--- src/rtl/can_frame_tx.sv ---
`default_nettype none
// ============================================================================
// can_frame_tx : CAN 2.0A/2.0B bit-level frame transmitter (CRC-15, stuffing,
//                arbitration and ACK monitoring).                   Rev 1.0
// ============================================================================
module can_frame_tx #(
  parameter int IFS_BITS = 3
) (
  input  logic        clk,
  input  logic        rst,
  input  logic        en,
  input  logic        rx,
  input  logic        start,
  input  logic        ide,
  input  logic [28:0] id,
  input  logic        rtr,
  input  logic [3:0]  dlc,
  input  logic [63:0] data,
  output logic        tx,
  output logic        busy,
  output logic        done,
  output logic        ack_ok,
  output logic        arb_lost
);

  typedef enum logic [4:0] {
    ST_IDLE    = 5'd0,
    ST_WAIT    = 5'd1,
    ST_SOF     = 5'd2,
    ST_BASE_ID = 5'd3,
    ST_SRR_RTR = 5'd4,
    ST_IDE     = 5'd5,
    ST_EXT_ID  = 5'd6,
    ST_RTR     = 5'd7,
    ST_R1      = 5'd8,
    ST_R0      = 5'd9,
    ST_DLC     = 5'd10,
    ST_DATA    = 5'd11,
    ST_CRC     = 5'd12,
    ST_CRC_DEL = 5'd13,
    ST_ACK     = 5'd14,
    ST_ACK_DEL = 5'd15,
    ST_EOF     = 5'd16,
    ST_IFS     = 5'd17
  } state_t;

  // state/cnt name the last non-stuff bit put on tx; is_stuff marks a stuff bit on tx
  state_t      state;
  logic [5:0]  cnt;
  logic        is_stuff;
  logic [2:0]  run;
  logic [14:0] crc;

  logic        ide_l;
  logic [28:0] id_l;
  logic        rtr_l;
  logic [3:0]  dlc_l;
  logic [63:0] data_l;

  logic [3:0]  nbytes;
  logic [6:0]  data_bits;
  logic        crc_scope;
  logic        stuff_zone;
  logic        arb_zone;
  logic        need_stuff;
  logic        arb_loss;
  logic [14:0] crc_upd;
  logic [14:0] crc_cur;
  state_t      adv_state;
  logic [5:0]  adv_cnt;
  logic        finish;
  logic        adv_bit;

  assign nbytes     = rtr_l ? 4'd0 : ((dlc_l > 4'd8) ? 4'd8 : dlc_l);
  assign data_bits  = {nbytes, 3'b000};
  assign crc_scope  = (state >= ST_SOF) && (state <= ST_DATA);
  assign stuff_zone = (state >= ST_SOF) && (state <= ST_CRC);
  assign arb_zone   = (state == ST_BASE_ID) || (state == ST_SRR_RTR) || (state == ST_IDE) ||
                      (state == ST_EXT_ID)  || (state == ST_RTR);
  assign need_stuff = stuff_zone && !is_stuff && (run == 3'd5);
  assign arb_loss   = arb_zone && !is_stuff && tx && !rx;
  assign crc_upd    = {crc[13:0], 1'b0} ^ ((tx ^ crc[14]) ? 15'h4599 : 15'h0000);
  // the first CRC bit leaves on the same edge that folds in the last covered bit
  assign crc_cur    = (crc_scope && !is_stuff) ? crc_upd : crc;

  always_comb begin
    adv_state = state;
    adv_cnt   = 6'd0;
    finish    = 1'b0;
    case (state)
      ST_WAIT:    adv_state = ST_SOF;
      ST_SOF:     adv_state = ST_BASE_ID;
      ST_BASE_ID: if (cnt != 6'd10) adv_cnt = cnt + 6'd1; else adv_state = ST_SRR_RTR;
      ST_SRR_RTR: adv_state = ST_IDE;
      ST_IDE:     adv_state = ide_l ? ST_EXT_ID : ST_R0;
      ST_EXT_ID:  if (cnt != 6'd17) adv_cnt = cnt + 6'd1; else adv_state = ST_RTR;
      ST_RTR:     adv_state = ST_R1;
      ST_R1:      adv_state = ST_R0;
      ST_R0:      adv_state = ST_DLC;
      ST_DLC: begin
        if (cnt != 6'd3) adv_cnt = cnt + 6'd1;
        else adv_state = (nbytes == 4'd0) ? ST_CRC : ST_DATA;
      end
      ST_DATA:    if ({1'b0, cnt} != data_bits - 7'd1) adv_cnt = cnt + 6'd1; else adv_state = ST_CRC;
      ST_CRC:     if (cnt != 6'd14) adv_cnt = cnt + 6'd1; else adv_state = ST_CRC_DEL;
      ST_CRC_DEL: adv_state = ST_ACK;
      ST_ACK:     adv_state = ST_ACK_DEL;
      ST_ACK_DEL: adv_state = ST_EOF;
      ST_EOF: begin
        if (cnt != 6'd6) adv_cnt = cnt + 6'd1;
        else if (IFS_BITS == 0) finish = 1'b1;
        else adv_state = ST_IFS;
      end
      ST_IFS:     if (int'(cnt) != IFS_BITS - 1) adv_cnt = cnt + 6'd1; else finish = 1'b1;
      default:    adv_state = ST_IDLE;
    endcase
  end

  always_comb begin
    adv_bit = 1'b1;
    case (adv_state)
      ST_SOF:        adv_bit = 1'b0;
      ST_BASE_ID:    adv_bit = id_l[5'd28 - adv_cnt[4:0]];
      ST_SRR_RTR:    adv_bit = ide_l ? 1'b1 : rtr_l;
      ST_IDE:        adv_bit = ide_l;
      ST_EXT_ID:     adv_bit = id_l[5'd17 - adv_cnt[4:0]];
      ST_RTR:        adv_bit = rtr_l;
      ST_R1, ST_R0:  adv_bit = 1'b0;
      ST_DLC:        adv_bit = dlc_l[2'd3 - adv_cnt[1:0]];
      ST_DATA:       adv_bit = data_l[6'd63 - adv_cnt];
      ST_CRC:        adv_bit = crc_cur[4'd14 - adv_cnt[3:0]];
      default:       adv_bit = 1'b1;
    endcase
  end

  always_ff @(posedge clk or posedge rst) begin
    if (rst) begin
      state    <= ST_IDLE;
      cnt      <= 6'd0;
      is_stuff <= 1'b0;
      run      <= 3'd0;
      crc      <= 15'd0;
      tx       <= 1'b1;
      busy     <= 1'b0;
      done     <= 1'b0;
      ack_ok   <= 1'b0;
      arb_lost <= 1'b0;
      ide_l    <= 1'b0;
      id_l     <= 29'd0;
      rtr_l    <= 1'b0;
      dlc_l    <= 4'd0;
      data_l   <= 64'd0;
    end else begin
      done     <= 1'b0;
      arb_lost <= 1'b0;
      if (!busy) begin
        if (start) begin
          ide_l    <= ide;
          id_l     <= id;
          rtr_l    <= rtr;
          dlc_l    <= dlc;
          data_l   <= data;
          busy     <= 1'b1;
          ack_ok   <= 1'b0;
          state    <= ST_WAIT;
          cnt      <= 6'd0;
          is_stuff <= 1'b0;
          crc      <= 15'd0;
        end
      end else if (en) begin
        if (arb_loss) begin
          arb_lost <= 1'b1;
          busy     <= 1'b0;
          tx       <= 1'b1;
          state    <= ST_IDLE;
        end else begin
          if (state == ST_ACK) ack_ok <= !rx;
          if (crc_scope && !is_stuff) crc <= crc_upd;
          if (finish) begin
            done  <= 1'b1;
            busy  <= 1'b0;
            tx    <= 1'b1;
            state <= ST_IDLE;
          end else if (need_stuff) begin
            tx       <= ~tx;
            is_stuff <= 1'b1;
            run      <= 3'd1;
          end else begin
            state    <= adv_state;
            cnt      <= adv_cnt;
            is_stuff <= 1'b0;
            tx       <= adv_bit;
            run      <= (adv_bit == tx) ? ((run == 3'd7) ? run : run + 3'd1) : 3'd1;
          end
        end
      end
    end
  end

endmodule
`default_nettype wire
--- config.mk ---
export PLATFORM = asap7
export DESIGN_NAME = can_frame_tx
export DESIGN_NICKNAME = d
export VERILOG_FILES = /design/src/rtl/can_frame_tx.sv
export SDC_FILE = /design/constraint.sdc
export NUM_CORES = 1
export LEC_CHECK = 0
export BUFFER_PORTS_ARGS = -buffer_cell BUFx4_ASAP7_75t_R
export CAP_MARGIN = 5
export CORE_ASPECT_RATIO = 1.4
export CORE_MARGIN = 1
export CORE_UTILIZATION = 45
export CORNER = TC
export CTS_CLUSTER_DIAMETER = 25
export DETAILED_ROUTE_END_ITERATION = 8
export HOLD_SLACK_MARGIN = 3.0
export PLACE_DENSITY = 0.73
export SLEW_MARGIN = 20
export SYNTH_ARGS = -nofsm -noshare
export SYNTH_HDL_FRONTEND = slang
export SYNTH_SLANG_ARGS = --single-unit
--- constraint.sdc ---
# times in ps, capacitances in fF
create_clock -name clk -period 723 [get_ports clk]
set_clock_uncertainty 10 [all_clocks]
set_input_delay 180.75 -clock clk [delete_from_list [all_inputs] [get_ports clk]]
set_output_delay 180.75 -clock clk [all_outputs]
set_load 0.5 [all_outputs]
==> qor.txt, run 1 <==
final hold violation count - 0
I/O Pins - 109
Vias/cell - 7.53
Yosys warning total - 1
CP Capture Type - flop
clk buf depth - 2
Area after DPL - 148 um2
Die Y-Extent - 22.2 um
pin count of the biggest net entering global routing - 81
first-pass GRT wire length - 4750 um
Cell Pwr Density - 8400 nW/um2
IO buf count - 108
vias in the first global route - 9061
synthesized area - 131 um2
Peak Freq - 1.56 GHz
outcome - complete, no violations
Layout area overhead - 16.9%
nets@finish - 1251
Starting DRT DRC Count - 367
Reg area - 50.8 um2
DRC - 0
die area - 366 um2
Final Non-Filler Cells - 1308
Initial DRT Pass Iterations - 4
Critical Path Source Type - flop
hpwl dp - 2300 um
Max-Cap Viols - 0
Post-DRT Antenna Nets - 0
Hold/Removal Path Class - flop to flop
Final TNS setup - 0 ps
synth top area cells - DFFASRHQNx1, OA21x2, NAND2x1
hold slack - 49.7 ps
antenna cells - 0
Worst path max stage delay - 83 ps
CTS Buf Count - 17
RSZ-0062 raised after global routing - false
WP data required - 779 ps
register area share after synthesis - 38.6%
Initial Utilization - 45.6%
Worst VDD drop - 2.18 mV
synthesized instance count - 945
fin area - 154 um2
Worst Path Buf+Inv - 1
# fillers - 1479
RD Place Congestion - 0.615
Multi-input gate area - 72.6 um2
Syn Area/Cell - 0.139 um2
Clock Latency Late Sink - 87 ps
Yosys reg bits - 134
row count - 74
final setup vio count - 0
clk root buf - BUFx4
Crit Path Class - flop to flop
final slew viol count - 0
Avg WL per Cell - 2.33 um
All-Layer GR Usage - 10.3%
Post-CTS Setup Bufs - 0
Detailed Route WL - 3040 um
Slew @ Worst Pin - 207 ps
critical path, cell by cell - INVx2, OR5x1, AO32x1, OR2x2, AO21x1, NAND2x2, AO221x1, OA211x2, AO221x1, AO21x1, AND4x1, AND5x2, OA31x2
Clock transition at path regs - 15 ps
H-tree Lvls - 4
Crit-path slowest cell - DFFASRHQNx1
share of cells above drive strength 1 - 35.2%
post-synth top area share - 38.6%
Die W - 16.4 um
Hold-fix buffers, CTS - 0
placed cells - 1276
LEAKAGE - 0.120 uW
CP Max Fanout - 31
post-synth top area cell - DFFASRHQNx1
clock period minus worst slack - 640 ps
Post-CTS Resized - 0
worst path arrival time - 696 ps
CTS tree - done
CTS sink cnt - 134
core footprint - 288 um2
final worst path period share - 88.5%
CP top delay family - simple AND/OR/NAND/NOR gates
Slew headroom - 35.2%
Yosys cell types - 45
aggregate global routing overflow - 0
vias - 9845
-- flip-flops by register name (all words and copies together) (netlist names) --
| register | cells |
|---|---|
| data_l | 64 |
| id_l | 29 |
| crc | 15 |
| cnt | 6 |
| state | 5 |
| dlc_l | 4 |
| run | 3 |
| ack_ok | 1 |
| arb_lost | 1 |
| busy | 1 |
| done | 1 |
| ide_l | 1 |
| is_stuff | 1 |
| rtr_l | 1 |
| tx | 1 |
-- cell families (layout without fill, tap and decap cells) --
| kind of cell | count (synthesis) | in the layout | synth area share (%) |
|---|---|---|---|
| AND/OR/NAND/NOR | 351 | 351 | 24.5 |
| AO/OA/AOI/OAI | 319 | 319 | 27.9 |
| flip-flops | 134 | 134 | 38.6 |
| buffers and inverters | 117 | 199 | 6.11 |
| XOR/XNOR | 23 | 23 | 2.82 |
| other | 1 | 134 | 0.0333 |
-- final timing paths --
path | startpoint | to | slack (ps) | cells past startpoint
min | crc[1] | crc[1] | 50 | 1
max reg2reg | cnt[4] | run[1] | 83 | 13
min reg2reg | crc[1] | crc[1] | 50 | 1
max | cnt[4] | run[1] | 83 | 13
max in group asynchronous | rst | id_l[18] | 418 | 3
min in group asynchronous | rst | crc[9] | 128 | 2
-- stage by stage --
step	total power, uW	utilization [%]	worst slack, ps
2_1_floorplan	991	-	22.3
3_3_place_gp	1060	51.5	105
3_5_place_dp	1060	51.5	94.8
4_1_cts	1290	53.3	89.8
5_1_grt	1330	53.3	68.0
6_report	1290	53.3	82.9
-- area by class of cell --
type                       instances  area share, %
tap                              148           2.81
inverter                          42           1.23
timing repair buffer             125           8.29
multi-input combinational        693           47.3
tie                              134           3.81
sequential                       134           33.1
clock buffer                      24           3.06
clock inverter                     8          0.455
-- placed cells by master, fill, tap and decap left out, types with 7 or more instances in the layout --
cell type,netlist,layout
AND2x2,51,51
AND3x1,46,46
AND4x1,20,20
AO21x1,64,63
AO221x1,35,35
AOI211x1,8,8
AOI21x1,7,7
BUFx10,0,20
BUFx3,9,13
BUFx4,0,109
DFFASRHQNx1,134,134
INVx1,41,40
NAND2x1,121,121
NOR2x1,32,32
OA211x2,15,15
OA21x2,122,122
OAI21x1,23,23
OAI22x1,14,14
OR2x2,16,16
OR3x1,30,30
OR4x1,15,15
TIEHIx1,1,134
XNOR2x2,17,17
-- synthesized netlist by cell type, drive strengths merged --
master / instances
AND2: 52
AND3: 46
AND4: 20
AND5: 5
AO21: 64
AO22: 5
AO221: 35
AO222: 2
AO31: 1
AO32: 6
AO33: 3
AOI21: 7
AOI211: 8
AOI22: 2
AOI221: 2
BUF: 75
DFFASRHQN: 134
INV: 42
NAND2: 124
NAND3: 1
NOR2: 32
NOR3: 3
OA21: 122
OA211: 15
OA22: 3
OA31: 4
OA33: 3
OAI21: 23
OAI22: 14
OR2: 16
OR3: 31
OR4: 15
OR5: 6
TIEHI: 1
XNOR2: 18
XOR2: 5
-- layer usage --
metal,global-route usage [%],up-vias,routed length [um]
M1,-,3661,-
M2,21.5,5463,1020
M3,22.7,623,1650
M4,2.50,98,257
M5,3.35,0,116
M6,0,0,0
M7,0,-,0
-- power by group --
| part | leakage [uW] | switching, uW | total, uW | internal (uW) |
|---|---|---|---|---|
| Combinational | 0.0877 | 278 | 608 | 331 |
| Clock | 0.00779 | 92.3 | 231 | 139 |
| Sequential | 0.0250 | 94.0 | 452 | 358 |
Note: power is estimated with default switching activity, not from simulation.
==> inputs of run 2 (changes only) <==
--- a/config.mk
+++ b/config.mk
@@ -15,6 +15,7 @@
 export DETAILED_ROUTE_END_ITERATION = 8
 export HOLD_SLACK_MARGIN = 3.0
 export PLACE_DENSITY = 0.73
+export REMOVE_ABC_BUFFERS = 1
 export SLEW_MARGIN = 20
 export SYNTH_ARGS = -nofsm -noshare
 export SYNTH_HDL_FRONTEND = slang
==> run 2 against run 1 <==
  * Sequential cell count did not move
  * Wire length fell by 2.0%
  * Sequential power barely moved
  * Non-clock buffer count fell by 3
  * Via count fell by 0.30%
  * Fmax fell by 2.9%
  * Final area rose by 0.35%
  * Final cell count fell by 0.31%
  * Count of clock-buffer cells in the layout fell by 1
  * Sequential share of layout area fell by 0.12 points
  * Critical path type unchanged
==> qor.txt, run 2 (same netlist as run 1, synthesis figures left out) <==
WP data required - 778 ps
first-pass GRT wire length - 4620 um
M4 WL - 283 um
setup ws final - 63.9 ps
Layout area overhead - 17.3%
pin count of the biggest net entering global routing - 123
final worst path period share - 91.2%
Vias/cell - 7.53
# fillers - 1515
CP Max Fanout - 31
Post-CTS Resized - 0
final hold violation count - 0
outcome - complete, no violations
share of cells above drive strength 1 - 34.9%
Placement Setup Slack - 82.7 ps
RSZ-0062 raised after global routing - false
vias - 9815
hpwl dp - 2170 um
Reg area - 50.8 um2
Multi-input gate area - 72.6 um2
die area - 366 um2
Worst path max stage delay - 84 ps
Routed M2 length - 991 um
CP most frequent cell - AO21x1
Avg WL per Cell - 2.29 um
Post-CTS Setup Bufs - 0
Die W - 16.4 um
Detailed Route WL - 2980 um
Biggest register - data_l
vias in the first global route - 8918
CTS tree - done
Initial DRT Pass Iterations - 7
IO buf count - 108
Hold-fix buffers, CTS - 0
Critical Path Source Type - flop
fin area - 154 um2
Initial Utilization - 45.6%
Final Util - 53.5%
Post-DRT Antenna Nets - 0
H-tree Lvls - 4
Crit Path Class - flop to flop
placed cells - 1270
DRC - 0
final slew viol count - 0
All-Layer GR Usage - 10.1%
row count - 74
I/O Pins - 109
clk root buf - BUFx4
final setup vio count - 0
CTS sink cnt - 134
LEAKAGE - 0.122 uW
Peak Freq - 1.52 GHz
nets@finish - 1248
max reg flops - 64
Clock transition at path regs - 16 ps
Die Y-Extent - 22.2 um
clk buf depth - 2
Slew @ Worst Pin - 189 ps
Final Non-Filler Cells - 1304
worst path arrival time - 715 ps
M3 WL - 1620 um
Max-Cap Viols - 0
critical path, cell by cell - INVx2, OR5x1, AO32x1, OR2x2, AO21x1, NAND2x2, AO21x1, AND5x1, AO21x1, OR3x1, AND4x1, AND5x2, OA31x2
clock period minus worst slack - 659 ps
Starting DRT DRC Count - 388
RD Place Congestion - 0.622
Worst VDD drop - 2.20 mV
Clock Latency Late Sink - 90 ps
aggregate global routing overflow - 0
Slew headroom - 40.9%
Cell Pwr Density - 8300 nW/um2
Crit-path slowest cell - NAND2x2
biggest regs - data_l: 64 flops, id_l: 29 flops, crc: 15 flops
antenna cells - 0
CP Capture Type - flop
Hold/Removal Path Class - flop to flop
core footprint - 288 um2
Area after DPL - 148 um2
commonest non-fill, non-tap cells in the layout - DFFASRHQNx1, TIEHIx1, OA21x2
CTS Buf Count - 17
==> run 2: worst paths after layout <==
kind / startpoint / to / slack [ps] / depth (start not counted)
min in group asynchronous: rst / data_l[56] / 101 / 2
worst min register to register: crc[1] / crc[1] / 48 / 1
max in group asynchronous: rst / id_l[16] / 483 / 4
worst max register to register: cnt[4] / run[2] / 64 / 13
worst max-delay path: cnt[4] / run[2] / 64 / 13
worst min-delay path: crc[1] / crc[1] / 48 / 1
==> run 2: cell type report <==
type | instances | area share [%]
clock buffer | 23 | 2.86
inverter | 42 | 1.23
multi-input combinational | 693 | 47.1
tap | 148 | 2.80
timing repair buffer | 122 | 8.77
tie | 134 | 3.80
clock inverter | 8 | 0.492
sequential | 134 | 32.9
==> run 2: layer usage <==
layer,GRT usage [%],vias up,part of all wire (%)
M2,21.5,5410,33
M1,-,3655,-
M4,2.54,82,9.5
M5,2.98,2,3.1
M3,21.8,666,54
M6,0,0,0
M7,0,-,0
==> run 2: report_power, final <==
part           switching, uW  internal (uW)
Sequential              90.7            358
Clock                   92.1            130
Combinational            278            331
==> run 2: worst max-delay path: cells and delay by family, from the launching register on <==
kind,cells,cell delay (ps)
AOI/OAI and AO/OA,5,183
buffers and inverters,1,25
DFF,1,83
and+or+nand+nor,7,323
==> run 2: through the flow <==
stage | TNS, ps | power, uW | hold slack (ps)
finish | 0 | 1280 | 48.1
global route | 0 | 1320 | 49.9
CTS | 0 | 1280 | 48.3
detailed placement | 0 | 1050 | 48.4
global placement | 0 | 1050 | 48.0
floorplan | -29376 | 969 | 45.8
==> inputs of run 3 (changes only) <==
--- a/config.mk
+++ b/config.mk
@@ -5,6 +5,7 @@
 export SDC_FILE = /design/constraint.sdc
 export NUM_CORES = 1
 export LEC_CHECK = 0
+export ABC_AREA = 1
 export BUFFER_PORTS_ARGS = -buffer_cell BUFx4_ASAP7_75t_R
 export CAP_MARGIN = 5
 export CORE_ASPECT_RATIO = 1.4
@@ -14,7 +15,7 @@
 export CTS_CLUSTER_DIAMETER = 25
 export DETAILED_ROUTE_END_ITERATION = 8
 export HOLD_SLACK_MARGIN = 3.0
-export PLACE_DENSITY = 0.73
+export PLACE_DENSITY = 0.72
 export REMOVE_ABC_BUFFERS = 1
 export SLEW_MARGIN = 20
 export SYNTH_ARGS = -nofsm -noshare
==> run 3 against run 2 <==
  * Wire length fell by 0.40%
  * Power rose by 13%
  * Largest cell class unchanged
  * First-iteration DRC count fell by 32%
  * Critical path type unchanged
  * Sequential power rose by 1%
==> qor.txt, run 3 <==
outcome - complete, no violations
Yosys warning total - 1
hold path startpoint - is_stuff
Hold/Removal Path Class - flop to flop
Avg WL per Cell - 1.96 um
worst reg2reg path depth - 18
aggregate global routing overflow - 0
vias - 10.2k
Yosys reg bits - 134
part of the power in combinational logic - 53.2%
Post-CTS Resized - 0
CP Max Fanout - 42
I/O Pins - 109
H-tree Lvls - 4
placed cells - 1480
Post-DRT Antenna Nets - 0
row count - 78
Detailed Route WL - 2970 um
hold slack - 54.5 ps
Hold-fix buffers, CTS - 0
clock period minus worst slack - 607 ps
Hold Path Cell Cnt - 1
most frequent cells after synthesis - NOR2x1, DFFASRHQNx1, AO21x1, INVx1, NAND2x1
Post-CTS Setup Bufs - 0
Clock transition at path regs - 16 ps
worst r2r dst - run[1]
xor/xnor cell area share of the yosys netlist - 3.29%
total power - 1440 uW
hpwl dp - 2230 um
WP data required - 777 ps
Clock Latency Late Sink - 87 ps
worst reg2reg startpoint - cnt[0]
Syn Area/Cell - 0.129 um2
P_int - 802 uW
largest family of logic cells by synthesized area - simple AND/OR/NAND/NOR gates
clk root buf - BUFx4
synthesized instance count - 1131
core footprint - 320 um2
CTS tree - done
die area - 403 um2
register area share after synthesis - 34.7%
All-Layer GR Usage - 9.24%
Slew headroom - 35.1%
power share of the clock group - 15.2%
final hold violation count - 0
P_sw - 641 uW
Die Y-Extent - 23.3 um
first-pass GRT wire length - 4780 um
most common cell after layout, fill and taps aside - NOR2x1
IO buf count - 108
Worst VDD drop - 3.38 mV
commonest non-fill, non-tap cells in the layout - NOR2x1, DFFASRHQNx1, TIEHIx1
post-synth top area share - 34.7%
pin count of the biggest net entering global routing - 113
flop2flop setup slack - 116 ps
worst path arrival time - 662 ps
Slew @ Worst Pin - 208 ps
CTS Buf Count - 17
adder-cell share of the synthesized area - 0%
Starting DRT DRC Count - 263
# fillers - 1700
nets@finish - 1448
top-count cell post-synth - NOR2x1
share of cells above drive strength 1 - 18.6%
LEAKAGE - 0.120 uW
Synth Flop Type - DFFASRHQNx1
post-synth top area cell - DFFASRHQNx1
Cell Pwr Density - 8540 nW/um2
complex-gate fraction of the synthesized area - 24.8%
CP Capture Type - flop
Biggest register - data_l
clk buf depth - 2
Initial Utilization - 45.8%
simple-gate share of the synthesized area - 28.6%
RD Place Congestion - 0.593
sequential power share - 31.5%
Die W - 17.2 um
Max-Cap Viols - 0
Layout area overhead - 15.3%
final worst path period share - 84.0%
final slew viol count - 0
synth top area cells - DFFASRHQNx1, NOR2x1, AO21x1
vias in the first global route - 9638
switching share of power - 44.4%
antenna cells - 0
Vias/cell - 6.71
Peak Freq - 1.65 GHz
Yosys cell types - 39
Critical Path Source Type - flop
Final Non-Filler Cells - 1513
synthesized area - 146 um2
max reg flops - 64
DRC - 0
CTS sink cnt - 134
biggest regs - data_l: 64 flops, id_l: 29 flops, crc: 15 flops
Crit Path Class - flop to flop
Async S/R FF share, synth - 100%
Hold Crit Endpoint - is_stuff
RSZ-0062 raised after global routing - false
Initial DRT Pass Iterations - 4
final setup vio count - 0
run 3: worst max-delay path by stage:
| stage | start | end | slack (ps) | cells after the start |
|---|---|---|---|---|
| 2_1_floorplan | state[4] | run[1] | -198 | 19 |
| 3_3_place_gp | cnt[0] | run[2] | 138 | 18 |
| 3_5_place_dp | cnt[0] | run[2] | 131 | 18 |
| 4_1_cts | cnt[0] | run[1] | 128 | 18 |
| 5_1_grt | cnt[0] | run[1] | 99 | 18 |
| 6_report | cnt[0] | run[1] | 116 | 18 |
run 3: kinds of logic after synthesis:
logic type | after synthesis
AND/OR/NAND/NOR | 435
AO/OA/AOI/OAI | 335
buffers and inverters | 196
flip-flops | 134
XOR/XNOR | 30
other | 1
run 3: power groups by stage:
stage / clock network, uW / logic (uW) / registers (uW)
4_1_cts: 223 / 768 / 456
5_1_grt: 231 / 808 / 462
3_5_place_dp: 0 / 765 / 459
6_report: 220 / 768 / 455
3_3_place_gp: 0 / 760 / 459
2_1_floorplan: 0 / 697 / 450
run 3: critical path: stages (launching register included):
cell and delay (ps):
DFFASRHQNx1 108, INVx3 29, NOR2x2 22, NAND3x1 30, NAND2x2 21, NAND3x2 24, OAI21x1 19, BUFx6f 39
NAND2x2 52, NAND2x1 16, XOR2x2 44, INVx1 17, AOI21x1 17, OAI21x1 13, AOI21x1 20, NOR3x1 25
AOI21x1 19, OAI21x1 16, AOI21x1 15
run 3: area by class of cell:
cell class / instances / area [um2] / share of cell area, %
timing repair buffer: 126 / 13.4 / 7.91
multi-input combinational: 800 / 83.0 / 49.2
clock buffer: 20 / 3.95 / 2.34
clock inverter: 12 / 1.33 / 0.786
tap: 156 / 4.55 / 2.69
sequential: 134 / 50.8 / 30.1
inverter: 131 / 5.99 / 3.55
tie: 134 / 5.86 / 3.47
run 3: per-stage QoR:
step	TNS [ps]	instance area (um2)	util, %	worst slack, ps
after floorplan	-1614	146	-	-198
after global placement	0	163	51.0	138
after detailed placement	0	163	51.0	131
after CTS	0	168	52.7	128
after global routing	0	169	52.8	98.7
final	0	169	52.8	116
run 3: metal layers:
metal  global-route usage, %  up-vias  wire, um
M1                         -     3966         -
M2                      19.9     5603      1080
M3                      19.8      499      1560
M4                      2.55       83       239
M5                      2.70        0        95
M6                         0        0         0
M7                         0        -         0
